This run uses the IHP SG13G2 PDK with a modified .lib file. The gates' delay, capacitance and power values were changed, so the results differ from those of the original IHP SG13G2. The other PDK files (.lef, .gds, wire RC) are unchanged.

===== config.mk =====
export PLATFORM = ihp-sg13g2
export DESIGN_NAME = y_bank_writer_flat
export DESIGN_NICKNAME = d
export VERILOG_FILES = /design/src/rtl/y_bank_writer_pkg.sv /design/src/rtl/y_bank_writer_if.sv /design/src/rtl/y_bank_writer_requant_sat.sv /design/src/rtl/y_bank_writer.sv /design/src/flat_wrapper.sv
export SDC_FILE = /design/constraint.sdc
export NUM_CORES = 1
export LEC_CHECK = 0
export ABC_AREA = 1
export CORE_ASPECT_RATIO = 1.1
export CORE_MARGIN = 20
export CORE_UTILIZATION = 35
export CTS_CLUSTER_SIZE = 4
export DETAILED_ROUTE_END_ITERATION = 12
export DONT_BUFFER_PORTS = 1
export LIB_FILES = /design/modified/sg13g2_stdcell_typ_1p20V_25C.lib
export PLACE_DENSITY = 0.6
export SETUP_SLACK_MARGIN = 0.4
export SYNTH_ARGS = -nofsm -noshare
export SYNTH_HDL_FRONTEND = slang
export SYNTH_SLANG_ARGS = --single-unit

===== constraint.sdc =====
create_clock -name clk -period 1.52 [get_ports clk]
set_input_delay 0.228 -clock clk [delete_from_list [all_inputs] [get_ports clk]]
set_output_delay 0.228 -clock clk [all_outputs]
set_load 0.03 [all_outputs]

===== src/rtl/y_bank_writer_pkg.sv =====
// Shared definitions for the Y bank writer and the argmax reader that consumes its RAM.
package y_bank_writer_pkg;

    typedef enum logic [1:0] {
        ST_IDLE  = 2'd0,
        ST_FILL  = 2'd1,
        ST_FLUSH = 2'd2,
        ST_DONE  = 2'd3
    } ybw_state_t;

    localparam int DEF_W     = 16;
    localparam int DEF_ACC_W = 32;
    localparam int DEF_SHIFT = 8;

endpackage


===== src/rtl/y_bank_writer_if.sv =====
// Accumulator stream in, Y RAM write port out, plus frame status.
interface y_bank_writer_if
    import y_bank_writer_pkg::*;
#(
    parameter int ACC_W = DEF_ACC_W,
    parameter int W     = DEF_W,
    parameter int Y_AW  = 2
) ();
    logic             start;
    logic             in_valid;
    logic             in_ready;
    logic [ACC_W-1:0] in_data;
    logic             in_last;
    logic             y_cs;
    logic             y_we;
    logic [Y_AW-1:0]  y_addr;
    logic [W-1:0]     y_din;
    logic             busy;
    logic             done;
    logic             err_len;

    modport master (
        output start, in_valid, in_data, in_last,
        input  in_ready, y_cs, y_we, y_addr, y_din, busy, done, err_len
    );

    modport slave (
        input  start, in_valid, in_data, in_last,
        output in_ready, y_cs, y_we, y_addr, y_din, busy, done, err_len
    );
endinterface


===== src/rtl/y_bank_writer_requant_sat.sv =====
// Requantise a signed accumulator: round-half-up right shift, then saturate to W bits.
module requant_sat
    import y_bank_writer_pkg::*;
#(
    parameter int ACC_W = DEF_ACC_W,
    parameter int W     = DEF_W,
    parameter int SHIFT = DEF_SHIFT
) (
    input  logic signed [ACC_W-1:0] x,
    output logic signed [W-1:0]     q
);
    // One guard bit keeps the rounding add from overflowing at the positive extreme.
    localparam logic signed [ACC_W:0] RND  = {{(ACC_W+1-SHIFT){1'b0}}, 1'b1, {(SHIFT-1){1'b0}}};
    localparam logic signed [ACC_W:0] MAXV = {{(ACC_W+2-W){1'b0}}, {(W-1){1'b1}}};
    localparam logic signed [ACC_W:0] MINV = {{(ACC_W+2-W){1'b1}}, {(W-1){1'b0}}};

    logic signed [ACC_W:0] sum;
    logic signed [ACC_W:0] r;

    always_comb begin
        sum = $signed({x[ACC_W-1], x}) + RND;
        r   = sum >>> SHIFT;
        if (r > MAXV)
            q = MAXV[W-1:0];
        else if (r < MINV)
            q = MINV[W-1:0];
        else
            q = r[W-1:0];
    end
endmodule


===== src/rtl/y_bank_writer.sv =====
// Writes one frame of requantised scores into Y RAM, then pulses done to start argmax.
module y_bank_writer
    import y_bank_writer_pkg::*;
#(
    parameter int N     = 4,
    parameter int W     = DEF_W,
    parameter int Y_AW  = 2,
    parameter int ACC_W = DEF_ACC_W,
    parameter int SHIFT = DEF_SHIFT
) (
    input logic            clk,
    input logic            rst,
    y_bank_writer_if.slave bus
);
    localparam logic [Y_AW-1:0] LAST_IDX = Y_AW'(N - 1);

    ybw_state_t        state, state_nxt;
    logic [Y_AW-1:0]   count;
    logic              accept;
    logic              at_last_idx;
    logic              frame_end;
    logic              len_bad;
    logic              open_frame;
    logic signed [W-1:0] q;

    requant_sat #(.ACC_W(ACC_W), .W(W), .SHIFT(SHIFT)) u_requant (
        .x (bus.in_data),
        .q (q)
    );

    assign bus.in_ready = (state == ST_FILL);
    assign bus.busy     = (state != ST_IDLE);
    assign bus.done     = (state == ST_DONE);

    assign open_frame  = (state == ST_IDLE) && bus.start;
    assign accept      = bus.in_valid && bus.in_ready;
    assign at_last_idx = (count == LAST_IDX);
    assign frame_end   = accept && (at_last_idx || bus.in_last);
    assign len_bad     = accept && (at_last_idx != bus.in_last);

    always_ff @(posedge clk) begin
        if (rst)
            state <= ST_IDLE;
        else
            state <= state_nxt;
    end

    always_comb begin
        state_nxt = state;
        case (state)
            ST_IDLE:  if (bus.start) state_nxt = ST_FILL;
            ST_FILL:  if (frame_end) state_nxt = ST_FLUSH;
            ST_FLUSH: state_nxt = ST_DONE;
            ST_DONE:  state_nxt = ST_IDLE;
            default:  state_nxt = ST_IDLE;
        endcase
    end

    // The RAM write for a beat lands one cycle after it is accepted.
    always_ff @(posedge clk) begin
        if (rst) begin
            count       <= '0;
            bus.y_cs    <= 1'b0;
            bus.y_we    <= 1'b0;
            bus.y_addr  <= '0;
            bus.y_din   <= '0;
            bus.err_len <= 1'b0;
        end else begin
            bus.y_cs <= accept;
            bus.y_we <= accept;
            if (accept) begin
                bus.y_addr <= count;
                bus.y_din  <= q;
            end
            if (open_frame)
                count <= '0;
            else if (accept)
                count <= count + 1'b1;
            if (open_frame)
                bus.err_len <= 1'b0;
            else if (len_bad)
                bus.err_len <= 1'b1;
        end
    end
endmodule

===== src/flat_wrapper.sv =====
// flat-port wrapper written by rule: the top's interface ports become plain ports
module y_bank_writer_flat import y_bank_writer_pkg::*;
#(
    parameter int N     = 4,
    parameter int W     = DEF_W,
    parameter int Y_AW  = 2,
    parameter int ACC_W = DEF_ACC_W,
    parameter int SHIFT = DEF_SHIFT
)
  (clk, rst, bus_start, bus_in_valid, bus_in_data, bus_in_last, bus_in_ready, bus_y_cs, bus_y_we, bus_y_addr, bus_y_din, bus_busy, bus_done, bus_err_len);
  y_bank_writer_if #(.ACC_W(ACC_W), .W(W), .Y_AW(Y_AW)) bus_i ();
  input logic clk;
  input logic rst;
  input wire logic [$bits(bus_i.start)-1:0] bus_start;
  input wire logic [$bits(bus_i.in_valid)-1:0] bus_in_valid;
  input wire logic [$bits(bus_i.in_data)-1:0] bus_in_data;
  input wire logic [$bits(bus_i.in_last)-1:0] bus_in_last;
  output wire logic [$bits(bus_i.in_ready)-1:0] bus_in_ready;
  output wire logic [$bits(bus_i.y_cs)-1:0] bus_y_cs;
  output wire logic [$bits(bus_i.y_we)-1:0] bus_y_we;
  output wire logic [$bits(bus_i.y_addr)-1:0] bus_y_addr;
  output wire logic [$bits(bus_i.y_din)-1:0] bus_y_din;
  output wire logic [$bits(bus_i.busy)-1:0] bus_busy;
  output wire logic [$bits(bus_i.done)-1:0] bus_done;
  output wire logic [$bits(bus_i.err_len)-1:0] bus_err_len;
  assign bus_i.start = bus_start;
  assign bus_i.in_valid = bus_in_valid;
  assign bus_i.in_data = bus_in_data;
  assign bus_i.in_last = bus_in_last;
  assign bus_in_ready = bus_i.in_ready;
  assign bus_y_cs = bus_i.y_cs;
  assign bus_y_we = bus_i.y_we;
  assign bus_y_addr = bus_i.y_addr;
  assign bus_y_din = bus_i.y_din;
  assign bus_busy = bus_i.busy;
  assign bus_done = bus_i.done;
  assign bus_err_len = bus_i.err_len;
  y_bank_writer #(.N(N), .W(W), .Y_AW(Y_AW), .ACC_W(ACC_W), .SHIFT(SHIFT)) u_core (.clk(clk), .rst(rst), .bus(bus_i));
endmodule

===== ihp-sg13g2_excerpts/config.mk =====
# Excerpt of ihp-sg13g2/config.mk
# A value set with ?= is a default, which the design's own settings replace.
export DONT_USE_CELLS += \
sg13g2_lgcp_1 \
sg13g2_sighold \
sg13g2_slgcp_1 \
sg13g2_dfrbp_2
export IO_PLACER_V ?= Metal2
export IO_PLACER_H ?= Metal3
export MIN_ROUTING_LAYER    ?= Metal2
export MAX_ROUTING_LAYER    ?= Metal5

===== ihp-sg13g2_excerpts/tech.lef =====
# Excerpt of ihp-sg13g2/lef/sg13g2_tech.lef
LAYER Metal1
  TYPE ROUTING ;
  DIRECTION HORIZONTAL ;
  PITCH 0.42 ;
  WIDTH 0.16 ;
END Metal1
LAYER Metal2
  TYPE ROUTING ;
  DIRECTION VERTICAL ;
  PITCH 0.48 ;
  WIDTH 0.20 ;
END Metal2
LAYER Metal3
  TYPE ROUTING ;
  DIRECTION HORIZONTAL ;
  PITCH 0.42 ;
  WIDTH 0.20 ;
END Metal3
LAYER Metal4
  TYPE ROUTING ;
  DIRECTION VERTICAL ;
  PITCH 0.48 ;
  WIDTH 0.20 ;
END Metal4
LAYER Metal5
  TYPE ROUTING ;
  DIRECTION HORIZONTAL ;
  PITCH 0.42 ;
  WIDTH 0.20 ;
END Metal5
# Excerpt of ihp-sg13g2/lef/sg13g2_stdcell.lef
SITE CoreSite
  CLASS CORE ;
  SIZE 0.48 BY 3.78 ;
END CoreSite

===== ihp-sg13g2_excerpts/setRC.tcl =====
# Excerpt of ihp-sg13g2/setRC.tcl
# kohm/um and pF/um, for estimates until the routed wires are extracted.
set_layer_rc -layer Metal2 -resistance 2.53519E-03 -capacitance 1.69121E-04
set_layer_rc -layer Metal3 -resistance 1.54329E-03 -capacitance 1.82832E-04
set_layer_rc -layer Metal4 -resistance 6.31424E-04 -capacitance 1.66454E-04
set_layer_rc -layer Metal5 -resistance 6.84051E-04 -capacitance 8.57431E-05
set_wire_rc -signal -resistance 2.07259E-03 -capacitance 1.73072E-04
set_wire_rc -clock -resistance 2.48603E-03 -capacitance 1.44812E-04

===== ihp-sg13g2_excerpts/modified/cells.lib =====
/* modified .lib (not the original values) */
/* An excerpt, not the whole library; the values are the modified ones that the flow read. It holds,
   for a selection of cell families, the type with the most total area after synthesis of the first
   run. Some cells of the worst setup path after layout of the first run are included. Delay tables
   are given for some arcs of that path, cut to the rows and columns near its slews and loads. The
   other tables are samples, cut to their first index points. Other cells, attributes and tables are
   omitted. */
/* /design/modified/sg13g2_stdcell_typ_1p20V_25C.lib (modified) */
library (sg13g2_stdcell_typ_1p20V_25C) {
  delay_model : table_lookup;
  capacitive_load_unit (1,pf);
  leakage_power_unit : "1pW";
  time_unit : "1ns";
  voltage_unit : "1V";
  input_threshold_pct_fall : 50;
  input_threshold_pct_rise : 50;
  nom_voltage : 1.2;
  output_threshold_pct_fall : 50;
  output_threshold_pct_rise : 50;
  slew_lower_threshold_pct_fall : 20;
  slew_lower_threshold_pct_rise : 20;
  slew_upper_threshold_pct_fall : 80;
  slew_upper_threshold_pct_rise : 80;
  power_lut_template (POWER_7x7ds1) {
    variable_1 : input_transition_time;
    variable_2 : total_output_net_capacitance;
  }
  lu_table_template (TIMING_DELAY_7x7ds1) {
    variable_1 : input_net_transition;
    variable_2 : total_output_net_capacitance;
  }
  power_lut_template (passive_POWER_7x1ds1) {
    variable_1 : input_transition_time;
  }
  cell (sg13g2_a21oi_2) {
    area : 14.5152;
    cell_leakage_power : 173.999;
    pin (Y) {
      direction : "output";
      function : "!((A1*A2)+B1)";
      timing () {
        related_pin : "A1";
        timing_sense : negative_unate;
        timing_type : combinational;
        cell_fall (TIMING_DELAY_7x7ds1) {
          index_1 ("0.0186, 0.0966, 0.174");
          index_2 ("0.001, 0.0468, 0.078");
          values ( \
            "0.0288756, 0.106903, 0.15826", \
            "0.0509791, 0.140528, 0.192254", \
            "0.0645322, 0.169991, 0.224695" \
          );
        }
      }
    }
    pin (A1) {
      direction : "input";
      capacitance : 0.00517361;
      rise_capacitance : 0.00512472;
      fall_capacitance : 0.00522248;
    }
    pin (A2) {
      direction : "input";
      capacitance : 0.00541145;
      rise_capacitance : 0.00549251;
      fall_capacitance : 0.00533039;
    }
    pin (B1) {
      direction : "input";
      capacitance : 0.0050197;
      rise_capacitance : 0.00514567;
      fall_capacitance : 0.00489372;
    }
  }
  cell (sg13g2_buf_2) {
    area : 9.072;
    pin (X) {
      direction : "output";
      function : "A";
      timing () {
        related_pin : "A";
        timing_sense : positive_unate;
        timing_type : combinational;
        cell_fall (TIMING_DELAY_7x7ds1) {
          index_1 ("0.0186, 0.0966, 0.174");
          index_2 ("0.001, 0.0468");
          values ( \
            "0.0702049, 0.140953", \
            "0.111928, 0.184171", \
            "0.139359, 0.213793" \
          );
        }
      }
    }
    pin (A) {
      direction : "input";
      capacitance : 0.00277642;
      rise_capacitance : 0.00282278;
      fall_capacitance : 0.00273005;
    }
  }
  cell (sg13g2_buf_8) {
    area : 23.5872;
    cell_leakage_power : 706.544;
    pin (X) {
      direction : "output";
      function : "A";
    }
    pin (A) {
      direction : "input";
      capacitance : 0.00907973;
      rise_capacitance : 0.00923138;
      fall_capacitance : 0.00892808;
    }
  }
  cell (sg13g2_dfrbpq_1) {
    area : 48.9888;
    cell_leakage_power : 484.99;
    pin (Q) {
      direction : "output";
      function : "IQ";
      timing () {
        related_pin : "CLK";
        timing_sense : non_unate;
        timing_type : rising_edge;
        cell_rise (TIMING_DELAY_7x7ds1) {
          index_1 ("0.0186, 0.0966");
          index_2 ("0.001, 0.0234");
          values ( \
            "0.12036, 0.170598", \
            "0.14929, 0.199971" \
          );
        }
      }
    }
    pin (CLK) {
      direction : "input";
      capacitance : 0.00199417;
      rise_capacitance : 0.00213793;
      fall_capacitance : 0.00182645;
      internal_power () {
        rise_power (passive_POWER_7x1ds1) {
          index_1 ("0.0186, 0.0966");
          values ( \
            "0.0145818, 0.0140719" \
          );
        }
      }
    }
    pin (D) {
      direction : "input";
      capacitance : 0.00102213;
      rise_capacitance : 0.00101486;
      fall_capacitance : 0.0010294;
    }
    pin (RESET_B) {
      direction : "input";
      capacitance : 0.0036624;
      rise_capacitance : 0.00366954;
      fall_capacitance : 0.00365643;
    }
    ff (IQ,IQN) {
      clear : "RESET_B'";
      clocked_on : "CLK";
      next_state : "D";
    }
  }
  cell (sg13g2_inv_1) {
    area : 5.4432;
    cell_leakage_power : 46.6224;
    pin (Y) {
      direction : "output";
      function : "!(A)";
      timing () {
        related_pin : "A";
        timing_sense : negative_unate;
        timing_type : combinational;
        cell_rise (TIMING_DELAY_7x7ds1) {
          index_1 ("0.0186, 0.0966, 0.174");
          index_2 ("0.001, 0.0234");
          values ( \
            "0.0150122, 0.0619747", \
            "0.0290784, 0.0929867", \
            "0.0361053, 0.117552" \
          );
        }
      }
      internal_power () {
        related_pin : "A";
        rise_power (POWER_7x7ds1) {
          index_1 ("0.0186, 0.0966, 0.174");
          index_2 ("0.001, 0.0234, 0.039");
          values ( \
            "0.00200425, 0.00257734, 0.00256946", \
            "0.00200365, 0.00225832, 0.00235951", \
            "0.00224585, 0.0021848, 0.00224593" \
          );
        }
      }
    }
    pin (A) {
      direction : "input";
      capacitance : 0.00255203;
      rise_capacitance : 0.00259809;
      fall_capacitance : 0.00250598;
    }
  }
  cell (sg13g2_nand3_1) {
    area : 9.072;
    cell_leakage_power : 50.5672;
    pin (Y) {
      direction : "output";
      function : "!(A*B*C)";
      timing () {
        related_pin : "B";
        timing_sense : negative_unate;
        timing_type : combinational;
        cell_fall (TIMING_DELAY_7x7ds1) {
          index_1 ("0.0186, 0.0966, 0.174, 0.3294");
          index_2 ("0.001, 0.0234");
          values ( \
            "0.0495828, 0.175438", \
            "0.0737498, 0.20745", \
            "0.0896863, 0.236788", \
            "0.111174, 0.28693" \
          );
        }
      }
    }
    pin (A) {
      direction : "input";
      capacitance : 0.00305256;
      rise_capacitance : 0.00309068;
      fall_capacitance : 0.00301443;
    }
    pin (B) {
      direction : "input";
      capacitance : 0.00319006;
      rise_capacitance : 0.0033018;
      fall_capacitance : 0.00307831;
    }
    pin (C) {
      direction : "input";
      capacitance : 0.00315792;
      rise_capacitance : 0.00328627;
      fall_capacitance : 0.00302958;
    }
  }
  cell (sg13g2_nor2_1) {
    area : 7.2576;
    cell_leakage_power : 83.7527;
    pin (Y) {
      direction : "output";
      function : "!(A+B)";
    }
    pin (A) {
      direction : "input";
      capacitance : 0.00279743;
      rise_capacitance : 0.00277121;
      fall_capacitance : 0.00282365;
    }
    pin (B) {
      direction : "input";
      capacitance : 0.00268554;
      rise_capacitance : 0.00275335;
      fall_capacitance : 0.00261771;
    }
  }
  cell (sg13g2_nor2_2) {
    area : 10.8864;
    pin (Y) {
      direction : "output";
      function : "!(A+B)";
      timing () {
        related_pin : "B";
        timing_sense : negative_unate;
        timing_type : combinational;
        cell_rise (TIMING_DELAY_7x7ds1) {
          index_1 ("0.0186, 0.0966");
          index_2 ("0.001, 0.0234");
          values ( \
            "0.0251593, 0.0804469", \
            "0.0417838, 0.107926" \
          );
        }
      }
    }
    pin (A) {
      direction : "input";
      capacitance : 0.00533905;
      rise_capacitance : 0.00529699;
      fall_capacitance : 0.00538112;
    }
    pin (B) {
      direction : "input";
      capacitance : 0.00515597;
      rise_capacitance : 0.00529103;
      fall_capacitance : 0.00502091;
    }
  }
  cell (sg13g2_o21ai_1) {
    area : 9.072;
    cell_leakage_power : 129.173;
    pin (Y) {
      direction : "output";
      function : "!((A1+A2)*B1)";
      timing () {
        related_pin : "A1";
        timing_sense : negative_unate;
        timing_type : combinational;
        cell_rise (TIMING_DELAY_7x7ds1) {
          index_1 ("0.0186, 0.0966");
          index_2 ("0.001, 0.0234");
          values ( \
            "0.0481259, 0.161011", \
            "0.0686508, 0.184343" \
          );
        }
      }
      internal_power () {
        related_pin : "B1";
        rise_power (POWER_7x7ds1) {
          index_1 ("0.0186, 0.0966");
          index_2 ("0.001, 0.0234, 0.039");
          values ( \
            "0.00195054, 0.00254204, 0.00253326", \
            "0.0017739, 0.00227019, 0.00231508" \
          );
        }
      }
    }
    pin (A1) {
      direction : "input";
      capacitance : 0.00246123;
      rise_capacitance : 0.00252885;
      fall_capacitance : 0.00239361;
    }
    pin (A2) {
      direction : "input";
      capacitance : 0.00243864;
      rise_capacitance : 0.0025751;
      fall_capacitance : 0.00230217;
    }
    pin (B1) {
      direction : "input";
      capacitance : 0.00234303;
      rise_capacitance : 0.00240872;
      fall_capacitance : 0.00227734;
    }
  }
  cell (sg13g2_tiehi) {
    area : 7.2576;
    cell_leakage_power : 47.0335;
    pin (L_HI) {
      direction : "output";
      function : "1";
    }
  }
  cell (sg13g2_xnor2_1) {
    area : 14.5152;
    cell_leakage_power : 202.558;
    pin (Y) {
      direction : "output";
      function : "!(A^B)";
      timing () {
        related_pin : "A";
        timing_sense : non_unate;
        timing_type : combinational;
        cell_rise (TIMING_DELAY_7x7ds1) {
          index_1 ("0.0186, 0.0966, 0.174");
          index_2 ("0.001, 0.0234");
          values ( \
            "0.0451488, 0.154724", \
            "0.0680084, 0.181424", \
            "0.0822092, 0.204485" \
          );
        }
      }
    }
    pin (A) {
      direction : "input";
      capacitance : 0.00550935;
      rise_capacitance : 0.00554188;
      fall_capacitance : 0.00547683;
    }
    pin (B) {
      direction : "input";
      capacitance : 0.00498654;
      rise_capacitance : 0.00500742;
      fall_capacitance : 0.00496567;
    }
  }
}

# results with the modified .lib
### Use of the excerpt's cells after synthesis of the first run

Cells by type:

| cell type | number | total area (um2) |
|---|---|---|
| dfrbpq_1 | 24 | 1175.7 |
| o21ai_1 | 37 | 335.7 |
| inv_1 | 32 | 174.2 |
| a21oi_2 | 11 | 159.7 |
| nor2_1 | 22 | 159.7 |
| xnor2_1 | 8 | 116.1 |
| nand3_1 | 8 | 72.6 |
| nor2_2 | 6 | 65.3 |
| buf_8 | 2 | 47.2 |
| buf_2 | 1 | 9.1 |
| tiehi | 1 | 7.3 |
| other types (15) | 62 | 651.4 |
| all cells | 214 | 2973.8 |

### Worst setup path after layout of the first run, arc by arc

Extracted parasitics: loads include the wires, and delays are computed at the effective capacitance, not at the whole load.

| launch | value |
|---|---|
| path type | input to register |
| arrival at the input port | 0.2280 ns |

Arcs:

| cell type | arc | edges | wire delay to the input (ns) | slew at the input (ns) | fanout | output load (pF) | arc delay (ns) | output arrival (ns) |
|---|---|---|---|---|---|---|---|---|
| nand2_2 | B -> Y | rise -> fall | 0.0001 | 0.0002 | 3 | 0.0152 | 0.0537 | 0.2818 |
| nor3_2 | C -> Y | fall -> rise | 0.0002 | 0.0489 | 2 | 0.0078 | 0.0698 | 0.3518 |
| nand3_1 | B -> Y | rise -> fall | 0.0001 | 0.0700 | 2 | 0.0087 | 0.1105 | 0.4624 |
| nor3_2 | A -> Y | fall -> rise | 0.0000 | 0.0890 | 2 | 0.0080 | 0.1003 | 0.5627 |
| nand3_1 | A -> Y | rise -> fall | 0.0001 | 0.0703 | 1 | 0.0104 | 0.1129 | 0.6757 |
| nor3_2 | C -> Y | fall -> rise | 0.0002 | 0.1037 | 3 | 0.0146 | 0.1091 | 0.7850 |
| nand3_1 | B -> Y | rise -> fall | 0.0002 | 0.1067 | 4 | 0.0188 | 0.1835 | 0.9687 |
| buf_2 | A -> X | fall -> fall | 0.0001 | 0.1652 | 1 | 0.0083 | 0.1481 | 1.1170 |
| nor2_2 | B -> Y | fall -> rise | 0.0001 | 0.0359 | 1 | 0.0061 | 0.0420 | 1.1591 |
| nor2_2 | A -> Y | rise -> fall | 0.0000 | 0.0484 | 2 | 0.0100 | 0.0378 | 1.1969 |
| nor2_2 | A -> Y | fall -> rise | 0.0001 | 0.0252 | 1 | 0.0065 | 0.0470 | 1.2439 |
| a21oi_2 | A1 -> Y | rise -> fall | 0.0001 | 0.0372 | 1 | 0.0075 | 0.0456 | 1.2896 |
| nor2_2 | A -> Y | fall -> rise | 0.0001 | 0.0359 | 4 | 0.0398 | 0.1298 | 1.4195 |
| buf_2 | A -> X | rise -> rise | 0.0008 | 0.1525 | 2 | 0.0125 | 0.1486 | 1.5689 |
| a21oi_1 | A1 -> Y | rise -> fall | 0.0001 | 0.0474 | 1 | 0.0020 | 0.0436 | 1.6126 |

| at the end point | value |
|---|---|
| arrival | 1.6126 ns |
| required time | 1.6552 ns |
| setup slack | 0.0426 ns |

# results with the modified .lib
==> metrics.md, run 1 <==
| Metric | Value |
|---|---|
| Clock root buffer | `buf_4` |
| Starting Density | `37.5%` |
| Most common cell after layout, fill and taps aside | `o21ai_1` |
| Clock Sinks | `24` |
| Simple logic cell fraction of the synthesized area | `23.9%` |
| Pwr per Cell Area | `488 nW/um2` |
| Routed WL per cell | `22.1 um` |
| Hold_sp | `rst` |
| Hold bufs inserted after CTS | `0` |
| Crit path top cell by count | `nor2_2` |
| Max Slew Vio Count | `0` |
| Antenna violations before repair | `0` |
| Yosys warning count | `1` |
| Fin crit share | `slightly below 100%` |
| RR Endpoint | `u_core.bus.y_din[9]` |
| Most used flip-flop cell after synthesis | `dfrbpq_1` |
| Die footprint | `between 15,000 and 20,000 um2` |
| Worst R2R Path Depth | `8` |
| Gr busiest metal | `Metal2` |
| CP bufs+invs | `2` |
| # DRC | `0` |
| Length of routed wiring on Metal2 | `3410 um` |
| Num ports | `61` |
| CP top delay family | `simple AND/OR/NAND/NOR gates` |
| Nets | `315` |
| Status | `completed` |
| Synth Cell Area | `2970 um2` |
| Worst path arrival time | `1610 ps` |
| CP Depth | `15` |
| Grt total ovfl | `0` |
| Startpoint types | `input port` |
| Core region area | `7930 um2` |
| CP Max Fanout | `4` |
| Largest net degree at the start of global routing | `9` |
| Max-fanout violation count | `0` |
| Diode count | `0` |
| Internal reg-to-reg setup slack | `510 ps` |
| Worst Tran Pin Value | `258 ps` |
| Crit path time final | `around 1500 ps` |
| CP endpoint kind | `register` |
| Final wirelength | `6110 um` |
| Largest family of logic cells by synthesized area | `simple AND/OR/NAND/NOR gates` |
| Final setup TNS | `0 ps` |
| Mapped Cells | `between 200 and 250` |
| CTS Buf Count | `5` |
| Final ANT Viol Nets | `0` |
| Net switching power | `around 270 uW` |
| Crit path kind | `in2reg` |
| Sequential area share after synthesis | `39.5%` |
| Comb pwr share | `10.2%` |
| RSZ-0062 raised after global routing | `true` |
| Slew margin rel. | `89.7%` |
| P&R area growth vs syn | `20.1%` |
| Xor-xnor portion of the synthesized cell area | `under 10%` |
| Critical-path top delay cell | `nand3_1` |
| Internal power | `1.47 mW` |
| Drt first pass iters | `4` |
| Rows | `24` |
| Min Hold Slack | `~47 ps` |
| Final RePlAce weighted congestion | `slightly above 0.5` |
| CP Data Required Time | `1660 ps` |
| First-pass GRT wire length | `9400 um` |
| Netlist cell types | `26` |
| Worst hold path cell count | `1` |
| CTS tree | `built` |
| Multiplexer share of the synthesized area | `0%` |
| Most frequent cells in the layout | `o21ai_1 (37), inv_1 (30), buf_1 (28), dfrbpq_1 (24), tiehi (24)` |
| Die Y-Extent | `137 um` |
| Worst hold endpoint | `u_core.bus.y_cs` |
| Min-Delay Path Class | `in2reg` |
| Cell leakage power | `236 nW` |
| Via count | `1,489` |
| Maximum clock insertion buffer count | `2` |
| Crit path cell chain | `nand2_2 > nor3_2 > nand3_1 > nor3_2 > nand3_1 > nor3_2 > nand3_1 > buf_2 > nor2_2 > nor2_2 > nor2_2 > a21oi_2 > nor2_2 > buf_2 > a21oi_1` |
| Metal3 Track Usage GR | `about 7.9%` |
| Chip width | `128 um` |
| RR Startpoint | `u_core.state[0]` |
| #FFs+latches synth | `24` |
| Reg clk slew, reported paths | `50 ps` |
| Port bufs | `0` |
| Register share of total power | `72.8%` |
| Switch share | `between 15 and 20%` |
| Clock share of power | `17.0%` |
| Final Hold Fails | `0` |
| Skew final | `4.78 ps` |
| Worst-skew pair later-pin latency | `between 200 and 250 ps` |
| Max_cap viols | `0` |
| Metal3 wire len | `2600 um` |
| Setup violations, final | `0` |
| Max Clk Rate | `0.677 GHz` |
| Slowest stage delay, CP | `180 ps` |
| Layout cell share with drive strength beyond 1 | `21.7%` |
| GRT Metal4 Usage | `0%` |
| Metal2 Track Usage GR | `between 10% and 20%` |
| Post-synthesis compound-gate area fraction | `between 20% and 30%` |
| Vias in the first global route | `1,524` |
| Tapcell count | `0` |
| # H-tree levels | `2` |
| Metal4 WL | `slightly above 100 um` |
| Syn_area_per_cell | `roughly 14 um2` |
| Maximum vdd drop | `3.67 mV` |
| DP HPWL | `5010 um` |
| Vias/cell | `about 5.4` |
| DRT iter0 DRCs | `53` |
| Tot GR Track Use | `5.01%` |
[sequential cells by signal, indices dropped and copies added (netlist names)]
register,count
u_core.bus.y_cs,1
u_core.bus.y_din,16
u_core.bus.err_len,1
u_core.count,2
u_core.bus.y_addr,2
u_core.state,2
[per-layer routing]
layer   vias up  part of all wire, %
Metal3       20                   42
Metal2      632                   56
Metal1      837                    -
Metal5        -                    0
Metal4        0                  1.7
[kinds of logic (layout without fill, tap and decap cells)]
family          after synthesis  after routing
simple gates                 74             74
compound gates               65             65
buf+inv                      39             78
flops                        24             24
xor+xnor                     11             11
other cells                   1             24
[synth_stat cells (2+ instances only)]
| cell type | number | area share, % |
|---|---|---|
| nor3_1 | 6 | 1.8 |
| buf_1 | 3 | 0.73 |
| buf_8 | 2 | 1.6 |
| nor3_2 | 6 | 3.3 |
| nor2b_1 | 8 | 2.4 |
| a21oi_1 | 16 | 4.9 |
| nand4_1 | 2 | 0.73 |
| xor2_1 | 3 | 1.5 |
| a21oi_2 | 11 | 5.4 |
| xnor2_1 | 8 | 3.9 |
| inv_1 | 32 | 5.9 |
| nand3_1 | 8 | 2.4 |
| dfrbpq_1 | 24 | 40 |
| nor2_1 | 22 | 5.4 |
| o21ai_1 | 37 | 11 |
| nand2_2 | 3 | 1.1 |
| nor2_2 | 6 | 2.2 |
| nand2_1 | 8 | 2.0 |
| nor4_2 | 2 | 1.5 |
[metrics by stage]
stage	cells	util [%]	total power [mW]	instance area, um2	setup slack, ps
2_1_floorplan	237	-	1.41	3140	-29.5
3_3_place_gp	256	41.5	1.45	3290	-120
3_5_place_dp	256	41.5	1.45	3290	-124
4_1_cts	272	44.0	1.75	3490	120
5_1_grt	276	45.1	1.80	3570	-41.1
6_report	276	45.1	1.74	3570	42.7
[worst register-to-register path, stage delays in order, from the launching register on]
cell      delay [ps]
dfrbpq_1         140
inv_1             30
nor2_1            50
nand2_1          150
inv_1            110
buf_1            170
buf_1            160
o21ai_1           60
a21oi_2           40
[worst max path at each step]
stage              startpoint                   end  slack (ps)
2_1_floorplan  bus_in_data[8]  u_core.bus.y_din[10]         -30
3_3_place_gp   bus_in_data[8]  u_core.bus.y_din[14]        -120
3_5_place_dp   bus_in_data[8]  u_core.bus.y_din[14]        -120
4_1_cts        bus_in_data[8]  u_core.bus.y_din[14]         120
5_1_grt        bus_in_data[8]  u_core.bus.y_din[11]         -40
6_report       bus_in_data[8]  u_core.bus.y_din[11]          40
[power by group through the flow]
stage	Combinational, mW	Clock, mW	Sequential (mW)
floorplan	0.135	0	1.27
global placement	0.165	0	1.29
detailed placement	0.166	0	1.29
CTS	0.172	0.307	1.27
global route	0.200	0.333	1.27
finish	0.178	0.297	1.27
[cell type report]
type,count,area [um2]
clock buffers,5,72.6
fillers,510,4350
inverters,32,178
multi-input cells,150,1580
flip-flops and latches,24,1180
tie cells,24,174
repair buffers,41,394
[timing repair]
action,4_1_cts,5_1_grt
resized for setup,11,12
pin swaps,2,5
setup buffers,11,4
cloned,0,0
endpoints found under the setup margin,16,16
No activity file was read; power rests on OpenSTA's default activity.
==> run 2: changes to the inputs <==
BUFFER_PORTS_ARGS = -buffer_cell sg13g2_buf_2   (was default)
DONT_BUFFER_PORTS = default   (was 1)
PLACE_DENSITY = 0.68   (was 0.6)
# results with the modified .lib
==> run 2 against run 1 <==
  * The run now ends with setup timing unresolved
  * Combinational power up 94%
  * Clock-buffer cell count unchanged
  * Highest routed layer unchanged
  * First-iteration DRC count grew 150%
  * Clock skew shrank 1.9 ps
==> metrics.md, run 2 (synthesis results as in run 1) <==
| Metric | Value |
|---|---|
| Crit path top cell by count | `buf_1` |
| CP Max Fanout | `3 (-1)` |
| Max-fanout violation count | `0 (unchanged)` |
| CTS tree | `built` |
| Placement Cell Area | `3840 um2 (+17%)` |
| RSZ-0062 raised after global routing | `true` |
| Area occupied by multi-input gates | `1600 um2 (+1.3%)` |
| Setup violations, final | `2 (+2)` |
| CP endpoint kind | `register` |
| Metal2 Track Usage GR | `15.3% (+2.4 points)` |
| Num ports | `61 (unchanged)` |
| Clock root buffer | `buf_4` |
| Max Slew Vio Count | `0 (unchanged)` |
| Maximum clock insertion buffer count | `2 (unchanged)` |
| Diode count | `0 (unchanged)` |
| Worst hold path cell count | `2 (+1)` |
| DP HPWL | `5310 um (+5.8%)` |
| RR Startpoint | `u_core.state[0]` |
| Crit path cell chain | `buf_16 > nand2_2 > buf_1 > buf_1 > buf_2 > buf_2 > buf_2 > buf_1 > buf_1 > buf_1 > buf_1 > buf_1 > buf_1 > buf_1 > buf_1 > buf_2 > o21ai_1 > nor2b_1 > o21ai_1 > a21oi_2` |
| Nets | `393 (+25%)` |
| Routed WL per cell | `19.0 um (-14%)` |
| Die Y-Extent | `137 um (unchanged)` |
| Pwr per Cell Area | `428 nW/um2 (-12%)` |
| Vias/cell | `4.86 (-10%)` |
| Tapcell count | `0 (unchanged)` |
| Slowest stage delay, CP | `100 ps (-80 ps)` |
| Fin worst setup slack | `-55.0 ps (-97.6 ps)` |
| Layout cell share with drive strength beyond 1 | `35.3% (+14 points)` |
| Critical-path top delay cell | `buf_1` |
| Antenna violations before repair | `0 (unchanged)` |
| Skew final | `2.92 ps (-1.87 ps)` |
| Via count | `1,719 (+15%)` |
| P&R area growth vs syn | `45.5%` |
| Worst Tran Pin Value | `183 ps (-75.0 ps)` |
| Rows | `24 (unchanged)` |
| Max reg flops | `16 (unchanged)` |
| Hold bufs inserted after CTS | `0 (unchanged)` |
| Slew margin rel. | `92.7% (+3.0 points)` |
| Worst hold endpoint | `u_core.bus.y_addr[0]` |
| Violated checks | `setup timing` |
| Core region area | `7930 um2 (unchanged)` |
| Port bufs | `53 (+53)` |
| Final RePlAce weighted congestion | `0.525 (+3.2%)` |
| Crit path time final | `1570 ps (+97.6 ps)` |
| Clock Sinks | `24 (unchanged)` |
| Worst-skew pair later-pin latency | `220 ps (about the same)` |
| CTS Buf Count | `5 (unchanged)` |
| Cell leakage power | `212 nW (-10%)` |
| Most common cell after layout, fill and taps aside | `buf_2` |
| Min Hold Slack | `168 ps (+121 ps)` |
| CP bufs+invs | `15 (+13)` |
| Startpoint types | `input port` |
| Final setup TNS | `-62.0 ps (-62.0 ps)` |
| Reg clk slew, reported paths | `40 ps (about the same)` |
| GRT Metal4 Usage | `0% (unchanged)` |
| Crit path kind | `in2reg` |
| CP top delay family | `buffers and inverters` |
| Final Hold Fails | `0 (unchanged)` |
| Hold_sp | `rst` |
| Internal reg-to-reg setup slack | `580 ps (+70 ps)` |
| DRT iter0 DRCs | `130 (+150%)` |
| Largest net degree at the start of global routing | `9 (unchanged)` |
| # DRC | `0 (unchanged)` |
| Top reg by flops | `u_core.bus.y_din` |
| Grt total ovfl | `0 (unchanged)` |
| CP Data Required Time | `1650 ps (about the same)` |
| Post-route cell area | `4330 um2 (+21%)` |
| # H-tree levels | `2 (unchanged)` |
| Maximum vdd drop | `2.88 mV (-22%)` |
| Metal3 Track Usage GR | `7.78% (-0.083 points)` |
| Max_cap viols | `0 (unchanged)` |
| First-pass GRT wire length | `10,600 um (+13%)` |
| Tot GR Track Use | `5.51% (+0.50 points)` |
| FILL cells | `464 (-9.0%)` |
| Gr busiest metal | `Metal2` |
| Most frequent cells in the layout | `buf_2 (64), buf_1 (48), o21ai_1 (37), inv_1 (29)` |
| Drt first pass iters | `4 (unchanged)` |
| Chip width | `128 um (unchanged)` |
| Final ANT Viol Nets | `0 (unchanged)` |
| Fin crit share | `104% (+6.4 points)` |
| Final wirelength | `6730 um (+10%)` |
| Crit path launch | `bus_in_data[7]` |
| Max Clk Rate | `0.635 GHz (-6.2%)` |
| RR Endpoint | `u_core.bus.y_din[7]` |
| FF+latch area | `1180 um2 (unchanged)` |
| Worst path arrival time | `1700 ps (+90 ps)` |
| Min-Delay Path Class | `in2reg` |
| Worst R2R Path Depth | `7 (-1)` |
| Status | `complete, but fails checks` |
| Starting Density | `37.5% (unchanged)` |
| Die footprint | `17,500 um2 (unchanged)` |
| Vias in the first global route | `1,781 (+17%)` |
run 2: cell type report:
type,instances,area share [%]
multi-input combinational,150,36.9
inverter,32,4.15
sequential,24,27.2
clock buffer,5,1.68
tie,24,4.03
timing repair buffer,119,26.1
run 2: power by group:
| part | total, mW | internal [mW] | switching, mW |
|---|---|---|---|
| registers | 1.22 | 1.21 | 0.0144 |
| clock network | 0.285 | 0.179 | 0.106 |
| logic | 0.345 | 0.177 | 0.168 |
run 2: how the worst max path moves through the flow:
stage / end / slack, ps / depth (start not counted)
2_1_floorplan: u_core.bus.y_din[10] / -30 / 14
3_3_place_gp: u_core.bus.y_din[6] / -150 / 17
3_5_place_dp: u_core.bus.y_din[8] / -180 / 17
4_1_cts: u_core.bus.y_din[3] / 80 / 16
5_1_grt: u_core.bus.y_din[3] / -110 / 20
6_report: u_core.bus.y_din[2] / -50 / 20
run 2: through the flow:
step	utilization [%]	total power, mW	std cells	setup slack [ps]
after floorplan	-	1.41	237	-29.5
after global placement	48.4	1.54	318	-150
after detailed placement	48.4	1.54	318	-184
after CTS	53.2	1.85	351	83.3
after global routing	54.6	1.92	354	-112
final	54.6	1.85	354	-55.0
run 2: layer usage:
layer / vias up / routed length (um) / part of all wire, %
Metal1: 981 / - / -
Metal5: - / 0 / 0
Metal2: 711 / 3980 / 59
Metal4: 0 / 134 / 2.0
Metal3: 27 / 2610 / 39
run 2: repair_timing:
item                       4_1_cts  5_1_grt
setup endpoints to repair       16       16
gates resized for setup         15       20
pin swaps                        3       15
setup buffers                   28        3
